[src/rtl/mul_seq_ctrl_if.sv]
// mul_seq_ctrl_if: request/operand/status bundle between the multiply sequencer and its user.
interface mul_seq_ctrl_if #(parameter int WIDTH = 16, parameter int CNT_W = 5);
  logic start;
  logic [WIDTH-1:0] md_in;
  logic [WIDTH-1:0] mr_in;
  logic busy;
  logic done;
  logic [2*WIDTH-1:0] product;
  logic mr_load;
  logic step_add;
  logic [CNT_W-1:0] step_cnt;
  logic mr_flag;
  modport master(output start, md_in, mr_in, input busy, done, product, mr_load, step_add, step_cnt, mr_flag);
  modport slave(input start, md_in, mr_in, output busy, done, product, mr_load, step_add, step_cnt, mr_flag);
endinterface

[src/rtl/mul_seq_ctrl.sv]
// mul_seq_ctrl: shift-add multiply sequencer, state on the falling clock edge.
// Define SIGNED_MUL_EN for radix-2 Booth (two's-complement) instead of unsigned shift-add.
module mul_seq_ctrl #(
  parameter int WIDTH = 16,
  parameter int CNT_W = 5
) (
  input logic clk,
  input logic rst,
  mul_seq_ctrl_if.slave bus
);
  typedef enum logic [1:0] {IDLE, LOAD, STEP, DONE} state_t;
  state_t state, state_nx;
  logic [WIDTH:0] acc, sum, acc_nx;
  logic [WIDTH-1:0] mr, md, mr_nx;
  logic [CNT_W-1:0] cnt;
  logic [2*WIDTH-1:0] prod;
  logic add;
`ifdef SIGNED_MUL_EN
  logic q1;
  logic [WIDTH:0] mde;
  always_comb begin
    mde = {md[WIDTH-1], md};
    add = mr[0] ^ q1;
    sum = ({mr[0], q1} == 2'b10) ? acc - mde : ({mr[0], q1} == 2'b01) ? acc + mde : acc;
    acc_nx = {sum[WIDTH], sum[WIDTH:1]};
    mr_nx = {sum[0], mr[WIDTH-1:1]};
  end
  always_ff @(negedge clk or posedge rst)
    if (rst) q1 <= 1'b0;
    else if (state == LOAD) q1 <= 1'b0;
    else if (state == STEP) q1 <= mr[0];
`else
  always_comb begin
    add = mr[0];
    sum = add ? acc + {1'b0, md} : acc;
    acc_nx = {1'b0, sum[WIDTH:1]};
    mr_nx = {sum[0], mr[WIDTH-1:1]};
  end
`endif
  always_ff @(negedge clk or posedge rst)
    if (rst) state <= IDLE;
    else state <= state_nx;
  always_comb
    state_nx = (state == IDLE) ? (bus.start ? LOAD : IDLE) :
               (state == LOAD) ? STEP :
               (state == STEP) ? ((cnt == CNT_W'(WIDTH-1)) ? DONE : STEP) : IDLE;
  always_comb begin
    bus.busy = state != IDLE;
    bus.done = state == DONE;
    bus.mr_load = state == LOAD;
    bus.step_add = (state == STEP) && add;
    bus.step_cnt = cnt;
    bus.mr_flag = ~mr[WIDTH-1];
    bus.product = prod;
  end
  always_ff @(negedge clk or posedge rst)
    if (rst) begin
      acc <= '0;
      mr <= '0;
      md <= '0;
      cnt <= '0;
      prod <= '0;
    end else if (state == LOAD) begin
      acc <= '0;
      mr <= bus.mr_in;
      md <= bus.md_in;
      cnt <= '0;
    end else if (state == STEP) begin
      acc <= acc_nx;
      mr <= mr_nx;
      cnt <= cnt + 1'b1;
      if (cnt == CNT_W'(WIDTH-1)) prod <= {acc_nx[WIDTH-1:0], mr_nx};
    end
endmodule
[src/flat_wrapper.sv]
// flat-port wrapper written by rule: the top's interface ports become plain ports
module mul_seq_ctrl_flat 
#(
  parameter int WIDTH = 16,
  parameter int CNT_W = 5
)
  (clk, rst, bus_start, bus_md_in, bus_mr_in, bus_busy, bus_done, bus_product, bus_mr_load, bus_step_add, bus_step_cnt, bus_mr_flag);
  mul_seq_ctrl_if #(.WIDTH(WIDTH), .CNT_W(CNT_W)) bus_i ();
  input logic clk;
  input logic rst;
  input wire logic [$bits(bus_i.start)-1:0] bus_start;
  input wire logic [$bits(bus_i.md_in)-1:0] bus_md_in;
  input wire logic [$bits(bus_i.mr_in)-1:0] bus_mr_in;
  output wire logic [$bits(bus_i.busy)-1:0] bus_busy;
  output wire logic [$bits(bus_i.done)-1:0] bus_done;
  output wire logic [$bits(bus_i.product)-1:0] bus_product;
  output wire logic [$bits(bus_i.mr_load)-1:0] bus_mr_load;
  output wire logic [$bits(bus_i.step_add)-1:0] bus_step_add;
  output wire logic [$bits(bus_i.step_cnt)-1:0] bus_step_cnt;
  output wire logic [$bits(bus_i.mr_flag)-1:0] bus_mr_flag;
  assign bus_i.start = bus_start;
  assign bus_i.md_in = bus_md_in;
  assign bus_i.mr_in = bus_mr_in;
  assign bus_busy = bus_i.busy;
  assign bus_done = bus_i.done;
  assign bus_product = bus_i.product;
  assign bus_mr_load = bus_i.mr_load;
  assign bus_step_add = bus_i.step_add;
  assign bus_step_cnt = bus_i.step_cnt;
  assign bus_mr_flag = bus_i.mr_flag;
  mul_seq_ctrl #(.WIDTH(WIDTH), .CNT_W(CNT_W)) u_core (.clk(clk), .rst(rst), .bus(bus_i));
endmodule
[config.mk]
export PLATFORM = asap7
export DESIGN_NAME = mul_seq_ctrl_flat
export DESIGN_NICKNAME = d
export VERILOG_FILES = /design/src/rtl/mul_seq_ctrl_if.sv /design/src/rtl/mul_seq_ctrl.sv /design/src/flat_wrapper.sv
export SDC_FILE = /design/constraint.sdc
export NUM_CORES = 1
export LEC_CHECK = 0
export ABC_CLOCK_PERIOD_IN_PS = 1750
export BUFFER_PORTS_ARGS = -buffer_cell BUFx2_ASAP7_75t_R
export CAP_MARGIN = 5
export CORE_UTILIZATION = 63
export CORNER = WC
export CTS_CLUSTER_DIAMETER = 50
export CTS_CLUSTER_SIZE = 30
export DETAILED_ROUTE_END_ITERATION = 8
export PLACE_DENSITY = 0.93
export SLEW_MARGIN = 5
export SYNTH_ARGS = -nofsm -noshare
export SYNTH_HDL_FRONTEND = slang
export SYNTH_SLANG_ARGS = --single-unit
[constraint.sdc]
# times in ps, capacitances in fF
create_clock -name clk -period 1750 [get_ports clk]
set_input_delay 175 -clock clk [delete_from_list [all_inputs] [get_ports clk]]
set_output_delay 175 -clock clk [all_outputs]
set_load 2 [all_outputs]
# Word level (Yosys, flattened, before mapping)
# Index checks and enable logic that the tools add are counted.
# W data, S select, Z words.
word_totals:
  out_inout_bits: 42
  ff_bits: 88
  input_bits: 35
  word_cells: 31
classes:
  reduce_logical: 5
  mux: 12
  eq_ne: 4
  addsub: 2
  bitwise_logic: 2
op_table:
  columns: ["op", "n"]
  rows:
  - ["$mux W17", 3]
  - ["$mux W16", 2]
  - ["$add A17 B16 Y17", 1]
  - ["$mux W5", 2]
  - ["$mux W2", 3]
  - ["$add A5 B1 Y5 const B", 1]
  - ["$eq A5 B4 Y1 const B", 1]
  - ["$eq A2 B2 Y1 const B", 2]
  - ["$reduce_bool A2 Y1", 2]
  - ["$reduce_and A3 Y1", 1]
  - ["$eq A2 B1 Y1 const B", 1]
  - ["$logic_not A2 Y1", 1]
  - ["$mux W1", 2]
  - ["$not A1 Y1", 2]
  - ["$logic_and A1 B1 Y1", 1]

# Depth between registers and ports, before layout
# Gate-level depths: netlist of run 1.
depth:
  depth_word: 5
  ltp_mapped: 10
  mapped_depth_nobuf: 9

==> results of run 1 <==
kinds of logic (layout without fill, tap and decap cells):
kind of cell               count (synthesis)  after routing  synth area share, %
AOI/OAI and AO/OA                        155            155                 23.6
and+or+nand+nor                          137            137                 15.8
buffers and inverters                    118            261                 8.58
DFF                                       87             87                 42.3
xor gates and xnor gates                  37             37                 7.66
adders and majority gates                 12             12                 2.11
other                                      1             87               0.0561
placed cells by master, fill, tap and decap left out, types with 3 or more instances in the layout:
master,count
AO32x1,6
OR2x2,8
AO21x1,35
NAND2x1,46
AOI211x1,3
AO31x2,5
AND3x1,16
AO22x1,20
DFFASRHQNx1,87
MAJx2,11
BUFx2,81
XNOR2x1,3
XOR2x2,13
OA211x2,9
OR3x1,14
OA21x2,36
OAI21x1,11
XNOR2x2,21
AND2x2,30
BUFx4,9
NOR2x1,8
AOI21x1,12
OAI22x1,10
OR4x1,10
TIEHIx1,87
INVx1,162
flip-flops by register name (all words and copies together), names as in the netlist:
signal and cells:
u_core.acc 16, u_core.bus.product 32, u_core.bus.step_cnt 5, u_core.md 16
u_core.mr 16, u_core.state 2
per-layer routing:
layer	GRT usage, %	routed length (um)
M2	24.0	515
M3	24.1	841
M4	4.90	216
M5	5.08	82
M6	0	0
M7	0	0
area by class of cell:
cell class | count | area, sq um | area share, %
timing repair buffer | 81 | 5.90 | 6.33
tie | 87 | 3.81 | 4.08
clock inverter | 93 | 5.19 | 5.56
sequential | 87 | 33.0 | 35.4
clock buffer | 10 | 1.36 | 1.45
tap | 80 | 2.33 | 2.50
inverter | 77 | 3.43 | 3.67
multi-input combinational | 341 | 38.3 | 41.0
worst register-to-register path: cells and delay by family (launching register included):
kind | cells | stage delay (ps)
AOI/OAI and AO/OA | 2 | 53
DFF | 1 | 141
buffers and inverters | 2 | 259
and+or+nand+nor | 3 | 303
final timing paths:
path | end | depth (start not counted) | from
max in group asynchronous | u_core.md[13]$_DFFE_NP0P_ | 3 | rst
worst min register to register | u_core.bus.product[31]$_DFFE_NP0P_ | 1 | u_core.bus.product[31]$_DFFE_NP0P_
min in group asynchronous | u_core.acc[11]$_DFFE_NP0P_ | 2 | rst
worst min-delay path | u_core.bus.product[31]$_DFFE_NP0P_ | 1 | u_core.bus.product[31]$_DFFE_NP0P_
worst max-delay path | bus_mr_load | 5 | u_core.state[0]$_DFF_NP0_
worst max register to register | u_core.bus.product[30]$_DFFE_NP0P_ | 7 | u_core.state[1]$_DFF_NP0_
power groups by stage:
stage	Sequential, mW	Clock, mW	Combinational, mW
after detailed placement	0.101	0.00867	0.179
after global routing	0.102	0.0580	0.189
after CTS	0.101	0.0534	0.181
final	0.101	0.0536	0.181
after global placement	0.100	0.00867	0.175
after floorplan	0.0915	0.00867	0.167
metrics by stage:
step	total power, mW	hold slack [ps]	utilization (%)	cells	worst slack (ps)
2_1_floorplan	0.267	79.8	-	633	296
3_3_place_gp	0.284	83.2	72.6	754	301
3_5_place_dp	0.288	86.0	72.6	754	288
4_1_cts	0.335	85.6	78.0	856	148
5_1_grt	0.349	89.3	78.0	856	110
6_report	0.336	84.5	78.0	856	144
==> results.ini, run 1 <==
[logic_synthesis]
ys_async_sr_fraction_pct=100
yosys.cell_types.count=38
yosys.cell_count.top_type=DFFASRHQNx1
post_synth_instance_area_sq_um=78.0
ys_warn_count=1
postSynthRegisterBits=87
synth_area_per_cell_sq_um=0.143
syn_inst=547
synth.yosys.seq_area_share_pct=42.3
netlist_top_cells_area=DFFASRHQNx1, NAND2x1, OA21x2
synth.largest_area_cell=DFFASRHQNx1
synthFlopType=DFFASRHQNx1
synth_top_area_share_pct=42.3
synth_commonest_cells=DFFASRHQNx1, INVx1, NAND2x1

[floorplan]
die-width_um=13.1
chipHeight_um=13.1
floorplan.initialDensity_pct=65.2
std_cell_rows=40
floorplan.die_area_sq_um=172
ioPinCount=77
coreArea_sq_um=120

[pwr]
ir_drop_mv=2.31
clock_power_share_pct=16.0
power.density_nw_per_um2=3600
swShare_pct=43.2
power.leakage_nw=814
p_int_uw=190
switching_power_uw=145
combinationalPowerShare_pct=54.0
seqPwrFrac_pct=30.0

[placement]
finalWeightedCongestion=0.585
detailedPlacementHpwl_mm=1.12
numPortBuffers=76
detailed_place.area_sq_um=86.8

[clock_tree]
clockBufferDepth=2
cts_resized=0
tritoncts.num_buffers=9
worst_setup_hold_path_clk_slew_ps=21
tritoncts=done
cts_h_tree_depth=3
cts.repair_timing.setup_buffer_count=0
cts_num_sinks=87
clock_tree.root_cell=BUFx4
clock_latency_on_the_worst_skew_pair_ps=131
cts-hold-fix-buffers=0

[finish]
nets=807
fin_area_sq_um=93.3
antennaDiodeCount=0
layout-drive-gt1-share_pct=30.5
nFillCells=545
area_delta_synth_final_pct=19.6

[drt]
drt_iter0_markers=154
wirelength_mm=1.66
detail-route-antenna-nets=0
detailroute.via_count=6008
drc_errors=0
firstDrtPassIters=4
post_drt_wl_per_cell_um=1.93
vias_per_cell=7.02

[global_route]
grt_use_total_pct=11.8
first_global_vias=5825
grt_max_degree=61
grt-ovfl-total=0
grt_pass1_wl_mm=2.71

[sta]
grt_setup_unrepaired=false
slew_viol_final=0
setup_total_negative_slack_ps=0
worst-slew-pin-transition_ps=263
setup_viol_count_final=0
skew_final_ps=12.1
slew-limit-headroom_pct=17.7
hold_viol=0

[setup_path]
crit_required_ps=1575
worst-r2r-setup-slack_ps=983
crit_chain=BUFx2, INVx1, NAND2x1, INVx1, BUFx2
cp_num_buf_inv=4
timing.critical_path.slowest_stage_cell=INVx1
critical-path-top-delay-family=buffers and inverters
endpoint_kind=output port
timing.critical_path.fanout_max=23
worst_path_largest_cell_delay_ps=111
crit_type=reg -> out
setup.worst_path.start_class=register
arrival_ps=1431

[worst_hold_path]
hold_class=reg -> reg

[flow_run]
cap_viol_max_count=0

[outcome]
status=finished, final reports clean

Power figures use the tool's default switching activity.
==> run 2: changes to the inputs <==
--- a/config.mk
+++ b/config.mk
@@ -8,6 +8,7 @@
 export ABC_CLOCK_PERIOD_IN_PS = 1750
 export BUFFER_PORTS_ARGS = -buffer_cell BUFx2_ASAP7_75t_R
 export CAP_MARGIN = 5
+export CORE_ASPECT_RATIO = 1.1
 export CORE_UTILIZATION = 63
 export CORNER = WC
 export CTS_CLUSTER_DIAMETER = 50
==> constraint.sdc (replaced) <==
# times in ps, capacitances in fF
create_clock -name clk -period 1750 [get_ports clk]
set_input_delay 175 -clock clk [delete_from_list [all_inputs] [get_ports clk]]
set_output_delay 175 -clock clk [all_outputs]
set_load 0.5 [all_outputs]
==> run 2 against run 1 <==
Routed wire length is 1.4% lower; critical path depth is 2 lower; power is 1.3% lower; sequential power hardly changed; core utilization is 0.62 points higher; sequential share of layout area is 0.24 points lower; combinational power is 3% lower; die area hardly changed; critical path type unchanged; critical endpoint is now bus_step_add.
==> results.ini, run 2 (same netlist as run 1, synthesis figures left out) <==
[setup_path]
worst-r2r-setup-slack_ps=990
timing.critical_path.from=u_core.state[1]$_DFF_NP0_
rr_worst_depth=7
timing.critical_path.slowest_stage_cell=DFFASRHQNx1
setup.worst_path.start_class=register
crit_chain=INVx1, AND3x1, BUFx2
endpoint_kind=output port
arrival_ps=1380
timing.critical_path.fanout_max=17
worstReg2RegStart=u_core.state[1]$_DFF_NP0_
crit_type=reg -> out
worst_path_largest_cell_delay_ps=141
critical_path.reg2reg.endpoint=u_core.bus.product[30]$_DFFE_NP0P_
crit_required_ps=1575

[drt]
wirelength_mm=1.63
vias_per_cell=6.92
detail-route-antenna-nets=0
firstDrtPassIters=4
post_drt_wl_per_cell_um=1.90
detailroute.via_count=5954
drt_iter0_markers=114
drc_errors=0

[floorplan]
std_cell_rows=42
ioPinCount=77
coreArea_sq_um=119
die-width_um=12.6
floorplan.die_area_sq_um=172
chipHeight_um=13.7
floorplan.initialDensity_pct=65.3

[finish]
final_cell_mix=INVx1, DFFASRHQNx1, TIEHIx1
area_delta_synth_final_pct=20.4
register_area_sq_um=33.0
layout-drive-gt1-share_pct=30.6
multi_input_area_sq_um=38.3
largest_reg_flops=32
antennaDiodeCount=0
final_common_cell=INVx1
nets=808
nFillCells=505

[pwr]
seqPwrFrac_pct=30.3
p_int_uw=191
power.leakage_nw=820
combinationalPowerShare_pct=53.0
clock_power_share_pct=16.7
swShare_pct=42.3
power.density_nw_per_um2=3530
ir_drop_mv=2.12
switching_power_uw=140

[worst_hold_path]
hold_path_startpoint=u_core.bus.product[31]$_DFFE_NP0P_
hold-path-endpoint=u_core.bus.product[31]$_DFFE_NP0P_
hold_class=reg -> reg
hold-path-cell-count=1

[sta]
slew-limit-headroom_pct=22.0
timing.final.ws_setup_ps=195
setup_total_negative_slack_ps=0
grt_setup_unrepaired=false
slew_viol_final=0
hold_viol=0
skew_final_ps=13.0
worst-slew-pin-transition_ps=249
setup_viol_count_final=0

[clock_tree]
tritoncts.num_buffers=9
cts-hold-fix-buffers=0
cts.repair_timing.setup_buffer_count=0
cts_h_tree_depth=3
cts_resized=0
clock_tree.root_cell=BUFx4
worst_setup_hold_path_clk_slew_ps=22
clock_latency_on_the_worst_skew_pair_ps=131
clockBufferDepth=2
tritoncts=done
cts_num_sinks=87

[global_route]
grt_max_degree=60
grt-ovfl-total=0
first_global_vias=5703
grt_use_total_pct=11.7
grt_pass1_wl_mm=2.61

[flow_run]
cap_viol_max_count=0

[placement]
numPortBuffers=76
detailedPlacementHpwl_mm=1.12
place_worst_setup_slack_ps=334
finalWeightedCongestion=0.601

[outcome]
status=finished, final reports clean

-- run 2: worst max-delay path by stage --
stage	end	slack, ps	cells after the start
2_1_floorplan	u_core.acc[0]$_DFFE_NP0P_	296	1
3_3_place_gp	bus_step_add	341	3
3_5_place_dp	bus_step_add	334	3
4_1_cts	bus_step_add	198	3
5_1_grt	bus_step_add	179	3
6_report	bus_step_add	195	3
-- run 2: metal layers --
layer	wire length [um]	GRT usage, %	part of all wire, %
M6	0	0	0
M5	67	4.68	4.1
M2	485	23.1	30
M7	0	0	0
M3	864	25.3	53
M4	215	4.18	13
-- run 2: per-stage QoR --
stage | hold WS (ps) | std cells | util (%) | cell area (sq um) | power, mW
after floorplan | 79.8 | 633 | - | 81.8 | 0.261
after CTS | 88.3 | 861 | 78.6 | 93.9 | 0.330
after detailed placement | 88.7 | 759 | 72.8 | 87.0 | 0.282
after global routing | 93.4 | 861 | 78.6 | 93.9 | 0.344
after global placement | 84.9 | 759 | 72.8 | 87.0 | 0.278
final | 87.9 | 861 | 78.6 | 93.9 | 0.332
-- run 2: critical path, delay by kind of cell (launching register included) --
family,cells,cell delay (ps)
buffers and inverters,2,156
flip-flops,1,141
AND/OR/NAND/NOR,1,78
-- run 2: power groups by stage --
stage	Sequential [mW]	Clock, mW	Combinational [mW]
after global placement	0.100	0.00867	0.170
after CTS	0.100	0.0551	0.175
after floorplan	0.0913	0.00867	0.161
final	0.101	0.0552	0.176
after detailed placement	0.101	0.00867	0.173
after global routing	0.102	0.0593	0.183
-- run 2: final cells by class --
type / instances / share of cell area [%]
Clock buffer: 10 / 1.44
Clock inverter: 93 / 5.99
Inverter: 77 / 3.65
Multi-Input combinational cell: 341 / 40.8
Sequential cell: 87 / 35.1
Tap cell: 84 / 2.61
Tie cell: 87 / 4.05
Timing Repair Buffer: 82 / 6.37
==> run 3: changes to the inputs <==
--- a/config.mk
+++ b/config.mk
@@ -9,12 +9,12 @@
 export BUFFER_PORTS_ARGS = -buffer_cell BUFx2_ASAP7_75t_R
 export CAP_MARGIN = 5
 export CORE_ASPECT_RATIO = 1.1
-export CORE_UTILIZATION = 63
+export CORE_UTILIZATION = 60
 export CORNER = WC
 export CTS_CLUSTER_DIAMETER = 50
 export CTS_CLUSTER_SIZE = 30
 export DETAILED_ROUTE_END_ITERATION = 8
-export PLACE_DENSITY = 0.93
+export PLACE_DENSITY = 0.84
 export SLEW_MARGIN = 5
 export SYNTH_ARGS = -nofsm -noshare
 export SYNTH_HDL_FRONTEND = slang
==> run 3 against run 2 <==
Hold slack lost 1.4 ps; clock skew decreased by 1.4 ps; first-iteration DRC count increased by 41%; clock-buffer cell count did not move; clock power decreased by 4.3%; power fell by 0.95%; die area increased by 4.2%; critical path depth unchanged; register-to-register slack lost 10 ps; combinational power about the same; non-clock buffer count is 1 lower; global-route usage decreased by 0.48 points.
==> results.ini, run 3 (same netlist as run 1, synthesis figures left out) <==
[outcome]
status=finished, final reports clean

[floorplan]
ioPinCount=77
std_cell_rows=43
coreArea_sq_um=125
floorplan.initialDensity_pct=62.2
chipHeight_um=14.0
floorplan.die_area_sq_um=180
die-width_um=12.9

[setup_path]
worst-r2r-setup-slack_ps=979
critical_path.reg2reg.endpoint=u_core.bus.product[16]$_DFFE_NP0P_
crit_required_ps=1575
setup.worst_path.start_class=register
rr_worst_depth=6
worstReg2RegStart=u_core.state[1]$_DFF_NP0_
arrival_ps=1381
timing.critical_path.fanout_max=17
crit_type=reg -> out
endpoint_kind=output port
timing.critical_path.from=u_core.state[1]$_DFF_NP0_

[pwr]
power.leakage_nw=816
power.density_nw_per_um2=3530
ir_drop_mv=2.18

[finish]
final_common_cell=INVx1
largest_reg_flops=32
area_delta_synth_final_pct=19.4
register_area_sq_um=33.0
nFillCells=625
multi_input_area_sq_um=38.3
final_cell_mix=INVx1, DFFASRHQNx1, TIEHIx1
nets=807
layout-drive-gt1-share_pct=30.5
antennaDiodeCount=0

[drt]
post_drt_wl_per_cell_um=1.86
detailroute.via_count=5839
route.m3.wl_um=829
firstDrtPassIters=4
vias_per_cell=6.77
drc_errors=0
wirelength_mm=1.60
detail-route-antenna-nets=0
routedLengthm2_um=500
m4_wirelength_um=198
drt_iter0_markers=161

[worst_hold_path]
hold-path-cell-count=1
hold-path-endpoint=u_core.bus.product[31]$_DFFE_NP0P_
hold_class=reg -> reg
hold_path_startpoint=u_core.bus.product[31]$_DFFE_NP0P_

[clock_tree]
worst_setup_hold_path_clk_slew_ps=21
tritoncts=done
clock_tree.root_cell=BUFx4
cts.repair_timing.setup_buffer_count=0
cts-hold-fix-buffers=0
tritoncts.num_buffers=9
cts_h_tree_depth=3
cts_num_sinks=87
cts_resized=0
clock_latency_on_the_worst_skew_pair_ps=129
clockBufferDepth=2

[sta]
setup_viol_count_final=0
slew_viol_final=0
worst-slew-pin-transition_ps=233
hold_viol=0
grt_setup_unrepaired=false
slew-limit-headroom_pct=27.1
setup_total_negative_slack_ps=0
timing.final.ws_setup_ps=194
skew_final_ps=11.6

[placement]
numPortBuffers=76
finalWeightedCongestion=0.592
place_worst_setup_slack_ps=335
detailedPlacementHpwl_mm=1.12

[flow_run]
cap_viol_max_count=0

[global_route]
grt_pass1_wl_mm=2.62
grt_max_degree=61
grt-ovfl-total=0
first_global_vias=5825
grt_use_total_pct=11.2

## run 3: changes by cell type in the layout (fill, tap and decap cells not counted), sizes merged
cell,before,now
BUF,92,91
CKINVDC,5,2
INV,165,168
## run 3: metal layers
metal	vias to the layer above	GRT usage (%)
M6	0	0
M1	2179	-
M5	2	5.17
M3	437	23.4
M4	81	3.94
M7	-	0
M2	3140	22.6
## run 3: worst max-delay path by stage
stage                                     end  slack, ps  cells past startpoint
global route                     bus_step_add        175                      3
finish                           bus_step_add        194                      3
detailed placement               bus_step_add        335                      3
CTS                              bus_step_add        197                      3
global placement                 bus_step_add        341                      3
floorplan           u_core.acc[0]$_DFFE_NP0P_        296                      1
## run 3: per-stage QoR
step	utilization [%]	cell area, sq um	std cells	hold WS, ps	power, mW
5_1_grt	74.3	93.2	862	88.4	0.342
3_5_place_dp	69.3	87.0	760	86.6	0.283
2_1_floorplan	-	81.8	633	79.8	0.261
4_1_cts	74.3	93.2	862	86.1	0.328
3_3_place_gp	69.3	87.0	760	84.4	0.279
6_report	74.3	93.2	862	86.5	0.328
## run 3: worst max-delay path, cell delays in order, from the launching register on
cell and delay (ps):
DFFASRHQNx1 141, INVx1 118, AND3x1 78, BUFx2 40
## run 3: where the power goes
| group | internal, mW | switching (mW) | total (mW) |
|---|---|---|---|
| clock | 0.0212 | 0.0316 | 0.0528 |
| combinational | 0.0929 | 0.0805 | 0.174 |
| sequential | 0.0757 | 0.0257 | 0.102 |
| total | 0.190 | 0.138 | 0.328 |
## run 3: area by class of cell
class / instances / share of cell area (%)
multi-input combinational: 341 / 41.1
sequential: 87 / 35.4
timing repair buffer: 81 / 6.34
clock inverter: 93 / 5.24
tie: 87 / 4.09
inverter: 77 / 3.68
tap: 86 / 2.69
clock buffer: 10 / 1.46
